File: config.mk
export PLATFORM = ihp-sg13g2
export DESIGN_NAME = jump_sequencer
export DESIGN_NICKNAME = d
export VERILOG_FILES = /design/src/rtl/jump_sequencer.sv
export SDC_FILE = /design/constraint.sdc
export NUM_CORES = 1
export LEC_CHECK = 0
export BUFFER_PORTS_ARGS = -buffer_cell sg13g2_buf_2
export CELL_PAD_IN_SITES_DETAIL_PLACEMENT = 1
export CELL_PAD_IN_SITES_GLOBAL_PLACEMENT = 2
export CORE_MARGIN = 20
export CORE_UTILIZATION = 30
export CTS_BUF_LIST = sg13g2_buf_8
export CTS_CLUSTER_DIAMETER = 120
export DETAILED_ROUTE_END_ITERATION = 10
export PLACE_DENSITY = 0.67
export SETUP_SLACK_MARGIN = 0.02
export SKIP_LAST_GASP = 1
export SLEW_MARGIN = 0
export SYNTH_ARGS = -nofsm -noshare
export SYNTH_HDL_FRONTEND = slang
export SYNTH_SLANG_ARGS = --single-unit
File: constraint.sdc
create_clock -name clk -period 1.3 [get_ports clk]
set_input_delay 0.195 -clock clk [delete_from_list [all_inputs] [get_ports clk]]
set_output_delay 0.195 -clock clk [all_outputs]
set_load 0.1 [all_outputs]
File: src/rtl/jump_sequencer.sv
// rtl/jump_sequencer.sv - multi-cycle jump command sequencer with shared operand-fetch port
module jump_sequencer #(
  parameter int unsigned FETCH_TIMEOUT = 255
) (
  input  logic        clk,
  input  logic        reset,
  input  logic        cmd_valid,
  output logic        cmd_ready,
  input  logic [31:0] cmd,
  output logic        fetch_req,
  output logic [3:0]  fetch_reg,
  input  logic        fetch_ack,
  input  logic [31:0] fetch_data,
  output logic [31:0] eval_cmd,
  output logic [31:0] eval_arg_1,
  output logic [31:0] eval_arg_2,
  input  logic        eval_should_jump,
  output logic        res_valid,
  output logic        res_taken,
  output logic [31:0] res_target,
  output logic        res_error
);

  typedef enum logic [2:0] {
    S_IDLE,
    S_FETCH_A1,
    S_FETCH_A2,
    S_EVAL,
    S_FETCH_DEST,
    S_RESP
  } state_e;

  localparam logic [9:0] JUMP_OP      = 10'b0010000000;
  // Last counter value before a fetch gives up; an ack seen in that same cycle still wins.
  localparam logic [7:0] TIMEOUT_LAST = 8'(FETCH_TIMEOUT - 1);

  state_e      state;
  state_e      state_n;

  logic [3:0]  a1_code;
  logic [3:0]  a2_code;
  logic [3:0]  dest_code;
  logic        two_args;
  logic [7:0]  wait_cnt;

  logic        dec_is_jump;
  logic        dec_legal;
  logic [1:0]  dec_nargs;
  logic [3:0]  dec_a1;
  logic [3:0]  dec_a2;

  logic        in_fetch;
  logic        fetch_expired;
  logic        decline;

  // Decode the incoming command word: operand register codes and argument count per jump type.
  always_comb begin
    dec_is_jump = (cmd[31:22] == JUMP_OP);
    dec_legal   = 1'b1;
    dec_nargs   = 2'd0;
    dec_a1      = 4'd0;
    dec_a2      = 4'd0;
    case (cmd[21:19])
      3'b000: begin
        dec_nargs = 2'd0;
      end
      3'b001: begin
        dec_nargs = 2'd2;
        dec_a1    = cmd[10:7];
        dec_a2    = cmd[5:2];
      end
      3'b010: begin
        dec_nargs = 2'd2;
        dec_a1    = cmd[12:9];
        dec_a2    = cmd[7:4];
      end
      3'b011: begin
        dec_nargs = 2'd1;
        dec_a1    = cmd[6:3];
      end
      3'b100: begin
        dec_nargs = 2'd1;
        dec_a1    = cmd[9:6];
      end
      default: begin
        dec_legal = 1'b0;
      end
    endcase
  end

  // Non-jump commands and illegal jump types skip straight to the response.
  assign decline = !dec_is_jump || !dec_legal;

  assign in_fetch      = (state == S_FETCH_A1) || (state == S_FETCH_A2) || (state == S_FETCH_DEST);
  assign fetch_expired = in_fetch && !fetch_ack && (wait_cnt == TIMEOUT_LAST);

  // State register.
  always_ff @(posedge clk) begin
    if (reset) begin
      state <= S_IDLE;
    end else begin
      state <= state_n;
    end
  end

  // Next-state logic; fetch_ack only matters while a fetch is outstanding.
  always_comb begin
    state_n = state;
    case (state)
      S_IDLE: begin
        if (cmd_valid) begin
          if (decline) begin
            state_n = S_RESP;
          end else if (dec_nargs != 2'd0) begin
            state_n = S_FETCH_A1;
          end else begin
            state_n = S_EVAL;
          end
        end
      end
      S_FETCH_A1: begin
        if (fetch_ack) begin
          state_n = two_args ? S_FETCH_A2 : S_EVAL;
        end else if (fetch_expired) begin
          state_n = S_RESP;
        end
      end
      S_FETCH_A2: begin
        if (fetch_ack) begin
          state_n = S_EVAL;
        end else if (fetch_expired) begin
          state_n = S_RESP;
        end
      end
      S_EVAL: begin
        state_n = eval_should_jump ? S_FETCH_DEST : S_RESP;
      end
      S_FETCH_DEST: begin
        if (fetch_ack || fetch_expired) begin
          state_n = S_RESP;
        end
      end
      S_RESP: begin
        state_n = S_IDLE;
      end
      default: begin
        state_n = S_IDLE;
      end
    endcase
  end

  // Handshake and fetch-port outputs decoded from the current state.
  always_comb begin
    cmd_ready = (state == S_IDLE);
    res_valid = (state == S_RESP);
    fetch_req = in_fetch;
    fetch_reg = 4'd0;
    case (state)
      S_FETCH_A1:   fetch_reg = a1_code;
      S_FETCH_A2:   fetch_reg = a2_code;
      S_FETCH_DEST: fetch_reg = dest_code;
      default:      fetch_reg = 4'd0;
    endcase
  end

  // Datapath: latch command and operands, run the fetch wait counter, and set the held result.
  always_ff @(posedge clk) begin
    if (reset) begin
      eval_cmd   <= 32'd0;
      eval_arg_1 <= 32'd0;
      eval_arg_2 <= 32'd0;
      res_taken  <= 1'b0;
      res_error  <= 1'b0;
      res_target <= 32'd0;
      a1_code    <= 4'd0;
      a2_code    <= 4'd0;
      dest_code  <= 4'd0;
      two_args   <= 1'b0;
      wait_cnt   <= 8'd0;
    end else begin
      case (state)
        S_IDLE: begin
          if (cmd_valid) begin
            eval_cmd   <= cmd;
            eval_arg_1 <= 32'd0;
            eval_arg_2 <= 32'd0;
            a1_code    <= dec_a1;
            a2_code    <= dec_a2;
            dest_code  <= cmd[17:14];
            two_args   <= (dec_nargs == 2'd2);
            wait_cnt   <= 8'd0;
            if (decline) begin
              res_taken <= 1'b0;
              res_error <= dec_is_jump;
            end
          end
        end
        S_FETCH_A1: begin
          if (fetch_ack) begin
            eval_arg_1 <= fetch_data;
            wait_cnt   <= 8'd0;
          end else if (fetch_expired) begin
            res_taken <= 1'b0;
            res_error <= 1'b1;
          end else begin
            wait_cnt <= wait_cnt + 8'd1;
          end
        end
        S_FETCH_A2: begin
          if (fetch_ack) begin
            eval_arg_2 <= fetch_data;
            wait_cnt   <= 8'd0;
          end else if (fetch_expired) begin
            res_taken <= 1'b0;
            res_error <= 1'b1;
          end else begin
            wait_cnt <= wait_cnt + 8'd1;
          end
        end
        S_EVAL: begin
          wait_cnt <= 8'd0;
          if (!eval_should_jump) begin
            res_taken <= 1'b0;
            res_error <= 1'b0;
          end
        end
        S_FETCH_DEST: begin
          if (fetch_ack) begin
            res_target <= fetch_data;
            res_taken  <= 1'b1;
            res_error  <= 1'b0;
          end else if (fetch_expired) begin
            res_taken <= 1'b0;
            res_error <= 1'b1;
          end else begin
            wait_cnt <= wait_cnt + 8'd1;
          end
        end
        default: begin
        end
      endcase
    end
  end

endmodule
# ---- Word level (Yosys, flattened, before mapping)
# Cells that the tools add are included.
# Widths: inputs -> output; s select.
dict set report classes {
  n_addsub 1
  n_eq_ne 20
  n_mux 37
  reduce_logical 26
}
# op count
set op_table {}
lappend op_table {{$pmux 32 s2} 2}
lappend op_table {{$mux 32} 2}
lappend op_table {{$mux 8} 4}
lappend op_table {{$pmux 8 s4} 1}
lappend op_table {{$mux 3} 6}
lappend op_table {{$pmux 4 s4} 1}
lappend op_table {{$pmux 3 s5} 1}
lappend op_table {{$mux 1} 14}
lappend op_table {{$eq 3x2->1 const B} 4}
lappend op_table {{$ne 2x2->1 const B} 6}
lappend op_table {{$pmux 4 s3} 1}
lappend op_table {{$eq 10x8->1 const B} 1}
lappend op_table {{$eq 3x3->1 const B} 3}
lappend op_table {{$reduce_and 3->1} 3}
lappend op_table {{$add 8x1->8 const B} 1}
lappend op_table {{$eq 8x8->1 const B} 1}
lappend op_table {{$pmux 1 s4} 2}
lappend op_table {{$pmux 4 s2} 1}
lappend op_table {{$eq 3x1->1 const B} 2}
lappend op_table {{$logic_not 3->1} 2}
lappend op_table {{$reduce_and 2->1} 3}
lappend op_table {{$reduce_bool 2->1} 3}
lappend op_table {{$reduce_or 2->1} 3}
lappend op_table {{$reduce_and 5->1} 1}
lappend op_table {{9 further kinds} 16}
dict set report totals {
  regBits 154
  word_cells 96
}

# ---- Logic depth before layout (Yosys ltp)
# Gate-level depths: netlist of run 1.
dict set report depth {
  depth_word 8
  ltp_mapped 9
  ltp_nobuf 5
}

# ---- Worst setup path after synthesis of run 1
# Ideal clock, no wire load.
dict set report synth_timing {
  path_kind {reg2out}
  startpoint {register state[1]}
  endpoint {output port fetch_reg[0]}
  t_arrival_ps 1483
  required_ps 1105
  path_slack_ps -378
  path_stages_with_launch 6
  path_buffers 2
  path_cell_list {dfrbpq_1 -> buf_16 -> buf_16 -> nor2b_1 -> a22oi_1 -> o21ai_1}
}
dict set report synth_between {
  elab_chain_cells 2
}
# element line
set synth_rtl {}
lappend synth_rtl {{from (decl)} 37} ;# state_e state;
lappend synth_rtl {{from (signal assigned)} 102} ;# state <= state_n;
lappend synth_rtl {{$eq 3x3->1, or another cell as far along} 158} ;# case (state)
lappend synth_rtl {{$pmux 4 s3 (*)} 158}
lappend synth_rtl {{to (decl)} 11} ;# output logic [3:0] fetch_reg,
# Mark *: on every way between the ends. The rest lies on a longest branch, timed or not.

# ---- Worst setup path in the final report of run 1
# Same ends and word-level chain as after synthesis.

==> metrics.md, run 1 <==
| Metric | Value |
|---|---|
| Area share of the largest cell type after synthesis | `0.5475` |
| Cell accounting for the most synthesized area | `sg13g2_dfrbpq_1` |
| Power per cell area | `726.2 nW/um^2` |
| Hold violation count in the final report | `0` |
| Hold Crit Start | `cmd[1]` |
| Data arrival time of the critical path | `1.21 ns` |
| Transition time of the tightest slew-check pin | `0.2749 ns` |
| Setup Skew | `0.006046 ns` |
| Antenna violation net count after detailed routing | `0` |
| Setup violation total in the final timing report | `5` |
| Buffers from clock root to sink, at most | `3` |
| Count of boundary I/O pins | `206` |
| Clock root buffer | `sg13g2_buf_8` |
| FF+latch count, synth | `150` |
| Maximum number of pins on one net before global-route repair | `17` |
| Fraction of layout cells with a size suffix above 1 | `0.3018` |
| Unrepaired setup endpoints after global routing | `true` |
| Min-Delay Path Class | `primary input to flop` |
| Dpl cells | `1,191` |
| Nets@finish | `1,330` |
| CTS Sinks | `150` |
| Share of synthesized area occupied by flip-flops and latches | `0.5475` |
| Clock tree from TritonCTS | `built` |
| Setup slack of the worst register-to-register path | `0.08 ns` |
| Final non-filler cell total | `1,269` |
| Type of destination of the critical path | `output pin` |
| Area of the mapped netlist | `13,420 sq um` |
| Number of antenna violations at the first check in global routing | `0` |
| Least setup slack across all paths after layout | `-0.1018 ns` |
| Post-synthesis average cell area | `17.10 sq um` |
| Startpoint of the worst-slack reg-to-reg timing path | `state[1]` |
| First-pass GRT wire length | `54.32 mm` |
| CTS clock-pin slew for the worst setup and hold paths | `0.03 ns` |
| Overall die height | `251.5 um` |
| Synthesized instance count | `785` |
| Remaining global-route overflow | `0` |
| Result of the run | `complete, but fails checks` |
| Post-synthesis compound-gate area fraction | `0.1385` |
| Final Cycle Share | `1.078` |
| Startpoint type of the worst setup path | `flop` |
| Count of cells along the worst register-to-register path | `7` |
| Count of port buffers added during placement | `205` |
| Post-layout minimum cycle time | `1.402 ns` |
| Horizontal die dimension | `251.5 um` |
| Area Overhead vs Synth | `36.23%` |
| Number of max-cap violations | `0` |
| Clock latency on the worst-skew pair | `0.31 ns` |
| Count of distinct cell types in the synthesized netlist | `37` |
| Start point of the critical path | `state[1]` |
| Failing checks | `fanout limit, setup timing` |
| Main flop type after synthesis | `sg13g2_dfrbpq_1` |
| Simple-gate area share of the yosys netlist | `0.2251` |
| Max-slew violation count | `0` |
| Vias in the first global route | `7,453` |
| Core area | `43,910 sq um` |
| Pleak | `1.600 uW` |
| GP Congestion | `0.5350` |
| Antenna diode count | `0` |
| Pre-antenna DRT Iters | `4` |
| Library cell with the highest instance count after synthesis | `sg13g2_nand2_1` |
| Number of tap cells inserted | `0` |
| Overall Global Routing Usage | `0.07653` |
| Initial core utilization | `0.3057` |
| Top post-synthesis cells by area | `sg13g2_dfrbpq_1 55%, sg13g2_nand2_1 10%, sg13g2_a21oi_1 8.3%, sg13g2_nand3_1 4.7%, sg13g2_buf_8 2.5%` |
| Area share of xor/xnor cells in the synthesized design | `0.007570` |
| Data required, critical path | `1.11 ns` |
| Dominant combinational cell family by area after synthesis | `simple AND/OR/NAND/NOR gates` |
| H-tree lvl count | `5` |
| Max-slew headroom at the worst pin | `0.8904` |
| Most frequent cells after synthesis | `189 x sg13g2_nand2_1, 150 x sg13g2_dfrbpq_1, 123 x sg13g2_a21oi_1, 69 x sg13g2_nand3_1, 30 x sg13g2_buf_1` |
| Wire length after detailed routing | `36.56 mm` |
| Worst-case vdd ir drop | `0.01269 V` |
| Total negative slack | `-0.4264 ns` |
| Die ar. | `63,260 sq um` |
| Via total after detailed routing | `6,616` |
| Crit Path Class | `flop to output pin` |
| Core Util, Final | `0.4164` |
| Synth warnings | `1` |
| Drt via density | `5.214` |
| Total power | `13,280 uW` |
| Mux cell area share after synthesis | `0.005407` |
| Detailed placer's ending HPWL | `29.16 mm` |
| Worst hold path stage count | `3` |
| Crit path max fanout | `6` |
| TritonCTS buffer count | `49` |
| Number of placement rows | `55` |
| First-iteration detailed-routing DRC count | `176` |
| Number of max-fanout violations in the final report | `1` |
| Routed wirelength normalized by instance count | `28.81 um` |
| DRC violations left | `0` |
| Max Fclk | `713.4 MHz` |
## registers in the layout (all words and copies together) (netlist names), 3 cells and up
signal,count
eval_arg_1,32
eval_arg_2,32
eval_cmd,32
res_target,32
wait_cnt,8
a1_code,4
a2_code,4
state,3
## path summary, 6_finish.rpt
path,to
setup reg to reg,wait_cnt[1]
hold reg to reg,eval_arg_2[4]
setup / recovery,fetch_reg[0]
hold / removal,eval_cmd[1]
## critical path, cell delays in order, from the launching register on
cell,delay [ns]
sg13g2_dfrbpq_2,0.22
sg13g2_nor2b_2,0.20
sg13g2_a22oi_1,0.11
sg13g2_o21ai_1,0.22
sg13g2_buf_16,0.15
## per-stage QoR
stage          setup slack [ns]  hold WS [ns]  instance area, sq um
2_1_floorplan           -0.2975        0.2740                 14620
3_3_place_gp            0.01626        0.2825                 16760
3_5_place_dp            0.01918        0.2875                 16760
4_1_cts                 -0.1178       0.03910                 18130
5_1_grt                 -0.1940       0.03473                 18290
6_report                -0.1018       0.06543                 18290
## where the power goes
group	internal [uW]	switching [uW]
sequential	6560	86.9
clock	2780	1510
combinational	745	1600
total	10100	3200
## layer usage
metal / GRT usage / vias up / wire [um]
Metal1: - / 3587 / -
Metal2: 0.1833 / 2990 / 19100
Metal3: 0.1282 / 39 / 17030
Metal4: 0 / 0 / 424
Metal5: 0 / - / 0
## cell families (layout without fill, tap and decap cells)
family | after synthesis | after routing
flip-flops | 150 | 150
other | 1 | 150
multiplexers | 4 | 4
XOR/XNOR | 7 | 7
buffers and inverters | 76 | 411
AND/OR/NAND/NOR | 361 | 361
AO/OA/AOI/OAI | 186 | 186
## layout by cell type (no fill, tap or decap), types with 2 or more instances in the layout
| cell type | Yosys | routed |
|---|---|---|
| sg13g2_tiehi | 1 | 150 |
| sg13g2_a221oi_1 | 3 | 3 |
| sg13g2_nand4_1 | 4 | 4 |
| sg13g2_nand2_2 | 21 | 22 |
| sg13g2_nor4_1 | 5 | 5 |
| sg13g2_buf_2 | 17 | 238 |
| sg13g2_buf_1 | 30 | 74 |
| sg13g2_nand2b_2 | 2 | 2 |
| sg13g2_and3_1 | 3 | 3 |
| sg13g2_nor3_2 | 2 | 4 |
| sg13g2_dfrbpq_1 | 150 | 147 |
| sg13g2_a21oi_1 | 123 | 121 |
| sg13g2_buf_16 | 5 | 6 |
| sg13g2_or3_1 | 4 | 4 |
| sg13g2_nor2b_1 | 11 | 10 |
| sg13g2_nand2b_1 | 2 | 2 |
| sg13g2_nor2_2 | 2 | 4 |
| sg13g2_mux2_1 | 4 | 4 |
| sg13g2_nand3_1 | 69 | 69 |
| sg13g2_nor3_1 | 8 | 6 |
| sg13g2_buf_8 | 14 | 64 |
| sg13g2_dfrbpq_2 | 0 | 3 |
| sg13g2_and4_1 | 2 | 2 |
| sg13g2_a22oi_1 | 14 | 14 |
| sg13g2_xor2_1 | 7 | 7 |
| sg13g2_inv_1 | 6 | 16 |
| sg13g2_or2_1 | 5 | 5 |
| sg13g2_a21o_1 | 3 | 3 |
| sg13g2_buf_4 | 3 | 12 |
| sg13g2_nand2_1 | 189 | 188 |
| sg13g2_nor2_1 | 26 | 24 |
| sg13g2_and2_1 | 4 | 3 |
| sg13g2_a21oi_2 | 21 | 23 |
| sg13g2_o21ai_1 | 21 | 21 |
## area by class of cell
class	instances	area, sq um
sequential	150	7354
clock buffer	49	1156
multi-input combinational	558	5097
tie	150	1089
timing repair buffer	345	3496
clock inverter	10	54.43
inverter	7	39.92
fill	3112	25620
## what timing repair did
action                     CTS  global route
resized for setup           12            29
setup endpoints to repair   19           102
setup buffers               11             9
hold buffers                 0             0
pin swaps                    8            14
No activity file was read; power rests on OpenSTA's default activity.
==> inputs of run 2 (changes only) <==
==> constraint.sdc (replaced) <==
create_clock -name clk -period 1.73 [get_ports clk]
set_input_delay 0.2595 -clock clk [delete_from_list [all_inputs] [get_ports clk]]
set_output_delay 0.2595 -clock clk [all_outputs]
set_load 0.1 [all_outputs]
==> metrics.md, run 2 (synthesis results as in run 1) <==
| Metric | Value |
|---|---|
| Data arrival time of the critical path | `1.35 ns (+0.14 ns)` |
| Worst-case vdd ir drop | `0.008698 V (-31%)` |
| Pleak | `1.629 uW (+1.8%)` |
| Initial core utilization | `0.3057 (unchanged)` |
| Routed wirelength normalized by instance count | `29.30 um (+1.7%)` |
| Type of destination of the critical path | `output pin` |
| Min-Delay Path Class | `primary input to flop` |
| Nets@finish | `1,291 (-2.9%)` |
| Crit Path Class | `flop to output pin` |
| GP Congestion | `0.5212 (-2.6%)` |
| Antenna diode count | `0 (unchanged)` |
| Area Overhead vs Synth | `31.36%` |
| Result of the run | `complete, but fails checks` |
| First-iteration detailed-routing DRC count | `195 (+11%)` |
| Maximum number of pins on one net before global-route repair | `17 (unchanged)` |
| Transition time of the tightest slew-check pin | `0.3815 ns (+0.1066 ns)` |
| Failing checks | `fanout limit` |
| Max-slew violation count | `0 (unchanged)` |
| Vias in the first global route | `7,252 (-2.7%)` |
| Number of tap cells inserted | `0 (unchanged)` |
| Remaining global-route overflow | `0 (unchanged)` |
| H-tree lvl count | `5 (unchanged)` |
| Count of boundary I/O pins | `206 (unchanged)` |
| TritonCTS buffer count | `49 (unchanged)` |
| Portion of total power attributed to the clock network | `0.330 (+0.007)` |
| Data required, critical path | `1.47 ns (+0.36 ns)` |
| Total negative slack | `0 ns (+0.4264 ns)` |
| Post-layout minimum cycle time | `1.608 ns` |
| Drt via density | `5.307 (+1.8%)` |
| Most common cell after layout, fill and taps aside | `sg13g2_buf_2` |
| Internal cell power | `7430 uW (-26%)` |
| Clock root buffer | `sg13g2_buf_8` |
| Final Cycle Share | `0.9297` |
| Count of port buffers added during placement | `205 (unchanged)` |
| First-pass GRT wire length | `53.71 mm (-1.1%)` |
| Horizontal die dimension | `251.5 um (unchanged)` |
| Core area | `43,910 sq um (unchanged)` |
| DRC violations left | `0 (unchanged)` |
| Wire length after detailed routing | `36.04 mm (-1.4%)` |
| Combinational power share | `0.162 (-0.015)` |
| Number of antenna violations at the first check in global routing | `0 (unchanged)` |
| Power per cell area | `557.1 nW/um^2 (-23%)` |
| Antenna violation net count after detailed routing | `0 (unchanged)` |
| Fraction of layout cells with a size suffix above 1 | `0.2667 (-0.03515)` |
| Dpl cells | `1,167 (-2.0%)` |
| Detailed placer's ending HPWL | `29.18 mm (about the same)` |
| Overall die height | `251.5 um (unchanged)` |
| Max-slew headroom at the worst pin | `0.8479 (-0.04253)` |
| Clock latency on the worst-skew pair | `0.31 ns (about the same)` |
| Pre-antenna DRT Iters | `4 (unchanged)` |
| Commonest non-fill, non-tap cells in the layout | `213 x sg13g2_buf_2, 189 x sg13g2_nand2_1, 150 x sg13g2_dfrbpq_1, 150 x sg13g2_tiehi, 123 x sg13g2_a21oi_1` |
| CTS Sinks | `150 (unchanged)` |
| Setup Skew | `0.006389 ns (+0.0003433 ns)` |
| Switching part of the total | `0.2435 (+0.002627)` |
| Setup violation total in the final timing report | `0 (-5)` |
| Via total after detailed routing | `6,528 (-1.3%)` |
| Hold violation count in the final report | `0 (unchanged)` |
| Die ar. | `63,260 sq um (unchanged)` |
| Max Fclk | `621.7 MHz` |
| Crit path max fanout | `7 (+1)` |
| Overall Global Routing Usage | `0.07562 (-0.0009045)` |
| CTS clock-pin slew for the worst setup and hold paths | `0.03 ns (about the same)` |
| Portion of total power attributed to sequential cells | `0.508 (+0.008)` |
| Clock tree from TritonCTS | `built` |
| Net switching power | `2391 uW (-25%)` |
| Buffers from clock root to sink, at most | `3 (unchanged)` |
| Final non-filler cell total | `1,230 (-3.1%)` |
| Unrepaired setup endpoints after global routing | `false` |
| Number of max-fanout violations in the final report | `1 (unchanged)` |
| Number of placement rows | `55 (unchanged)` |
| Startpoint type of the worst setup path | `flop` |
| Number of max-cap violations | `0 (unchanged)` |
| CTS Hold Bufs | `0 (unchanged)` |
[run 2: cell count changes in the layout (fill, tap and decap cells not counted), sizes merged]
cell / delta
buf: -39
[run 2: power groups by stage]
| stage | sequential, uW | clock [uW] | combinational [uW] |
|---|---|---|---|
| 2_1_floorplan | 5480 | 0 | 752 |
| 3_3_place_gp | 5030 | 0 | 1590 |
| 3_5_place_dp | 5030 | 0 | 1590 |
| 4_1_cts | 4990 | 3300 | 1600 |
| 5_1_grt | 5000 | 3480 | 1730 |
| 6_report | 4990 | 3240 | 1590 |
[run 2: worst paths after layout]
kind | cells after the start | to | from | slack [ns]
worst max-delay path | 6 | fetch_reg[0] | state[2] | 0.12
worst min-delay path | 3 | eval_cmd[14] | cmd[14] | 0.12
worst max register to register | 7 | eval_arg_1[21] | state[0] | 0.23
worst min register to register | 2 | eval_arg_2[4] | eval_arg_2[4] | 0.29
[run 2: worst max-delay path, stage by stage, from the launching register on]
cell and delay, ns:
sg13g2_dfrbpq_1 0.22, sg13g2_buf_4 0.12, sg13g2_buf_2 0.12, sg13g2_nor2b_2 0.11, sg13g2_a22oi_1 0.10, sg13g2_o21ai_1 0.23
sg13g2_buf_16 0.15
[run 2: timing repair]
action | in CTS | in global routing
setup endpoints to repair | 4 | 34
pin swaps | 1 | 4
gates cloned | 0 | 0
resized for setup | 2 | 5
setup buffers | 0 | 4
[run 2: area by class of cell]
type | instances | area (sq um)
Multi-Input combinational cell | 558 | 5062
Tie cell | 150 | 1089
Fill cell | 3141 | 26280
Inverter | 7 | 39.92
Clock inverter | 10 | 54.43
Timing Repair Buffer | 306 | 2883
Sequential cell | 150 | 7348
Clock buffer | 49 | 1156
[run 2: metal layers]
metal   GRT usage  wire [um]
Metal2     0.1862      19570
Metal3     0.1227      16360
Metal4          0        105
Metal5          0          0
[run 2: through the flow]
step	utilization	hold WS [ns]	instance area, sq um	power (uW)	setup WS, ns
floorplan	-	0.2740	14510	6227	0.03925
global placement	0.3723	0.2833	16350	6623	0.1195
detailed placement	0.3723	0.2860	16350	6623	0.1112
CTS	0.4000	0.1013	17560	9893	0.02204
global route	0.4016	0.09068	17630	10200	0.01291
finish	0.4016	0.1243	17630	9823	0.1216
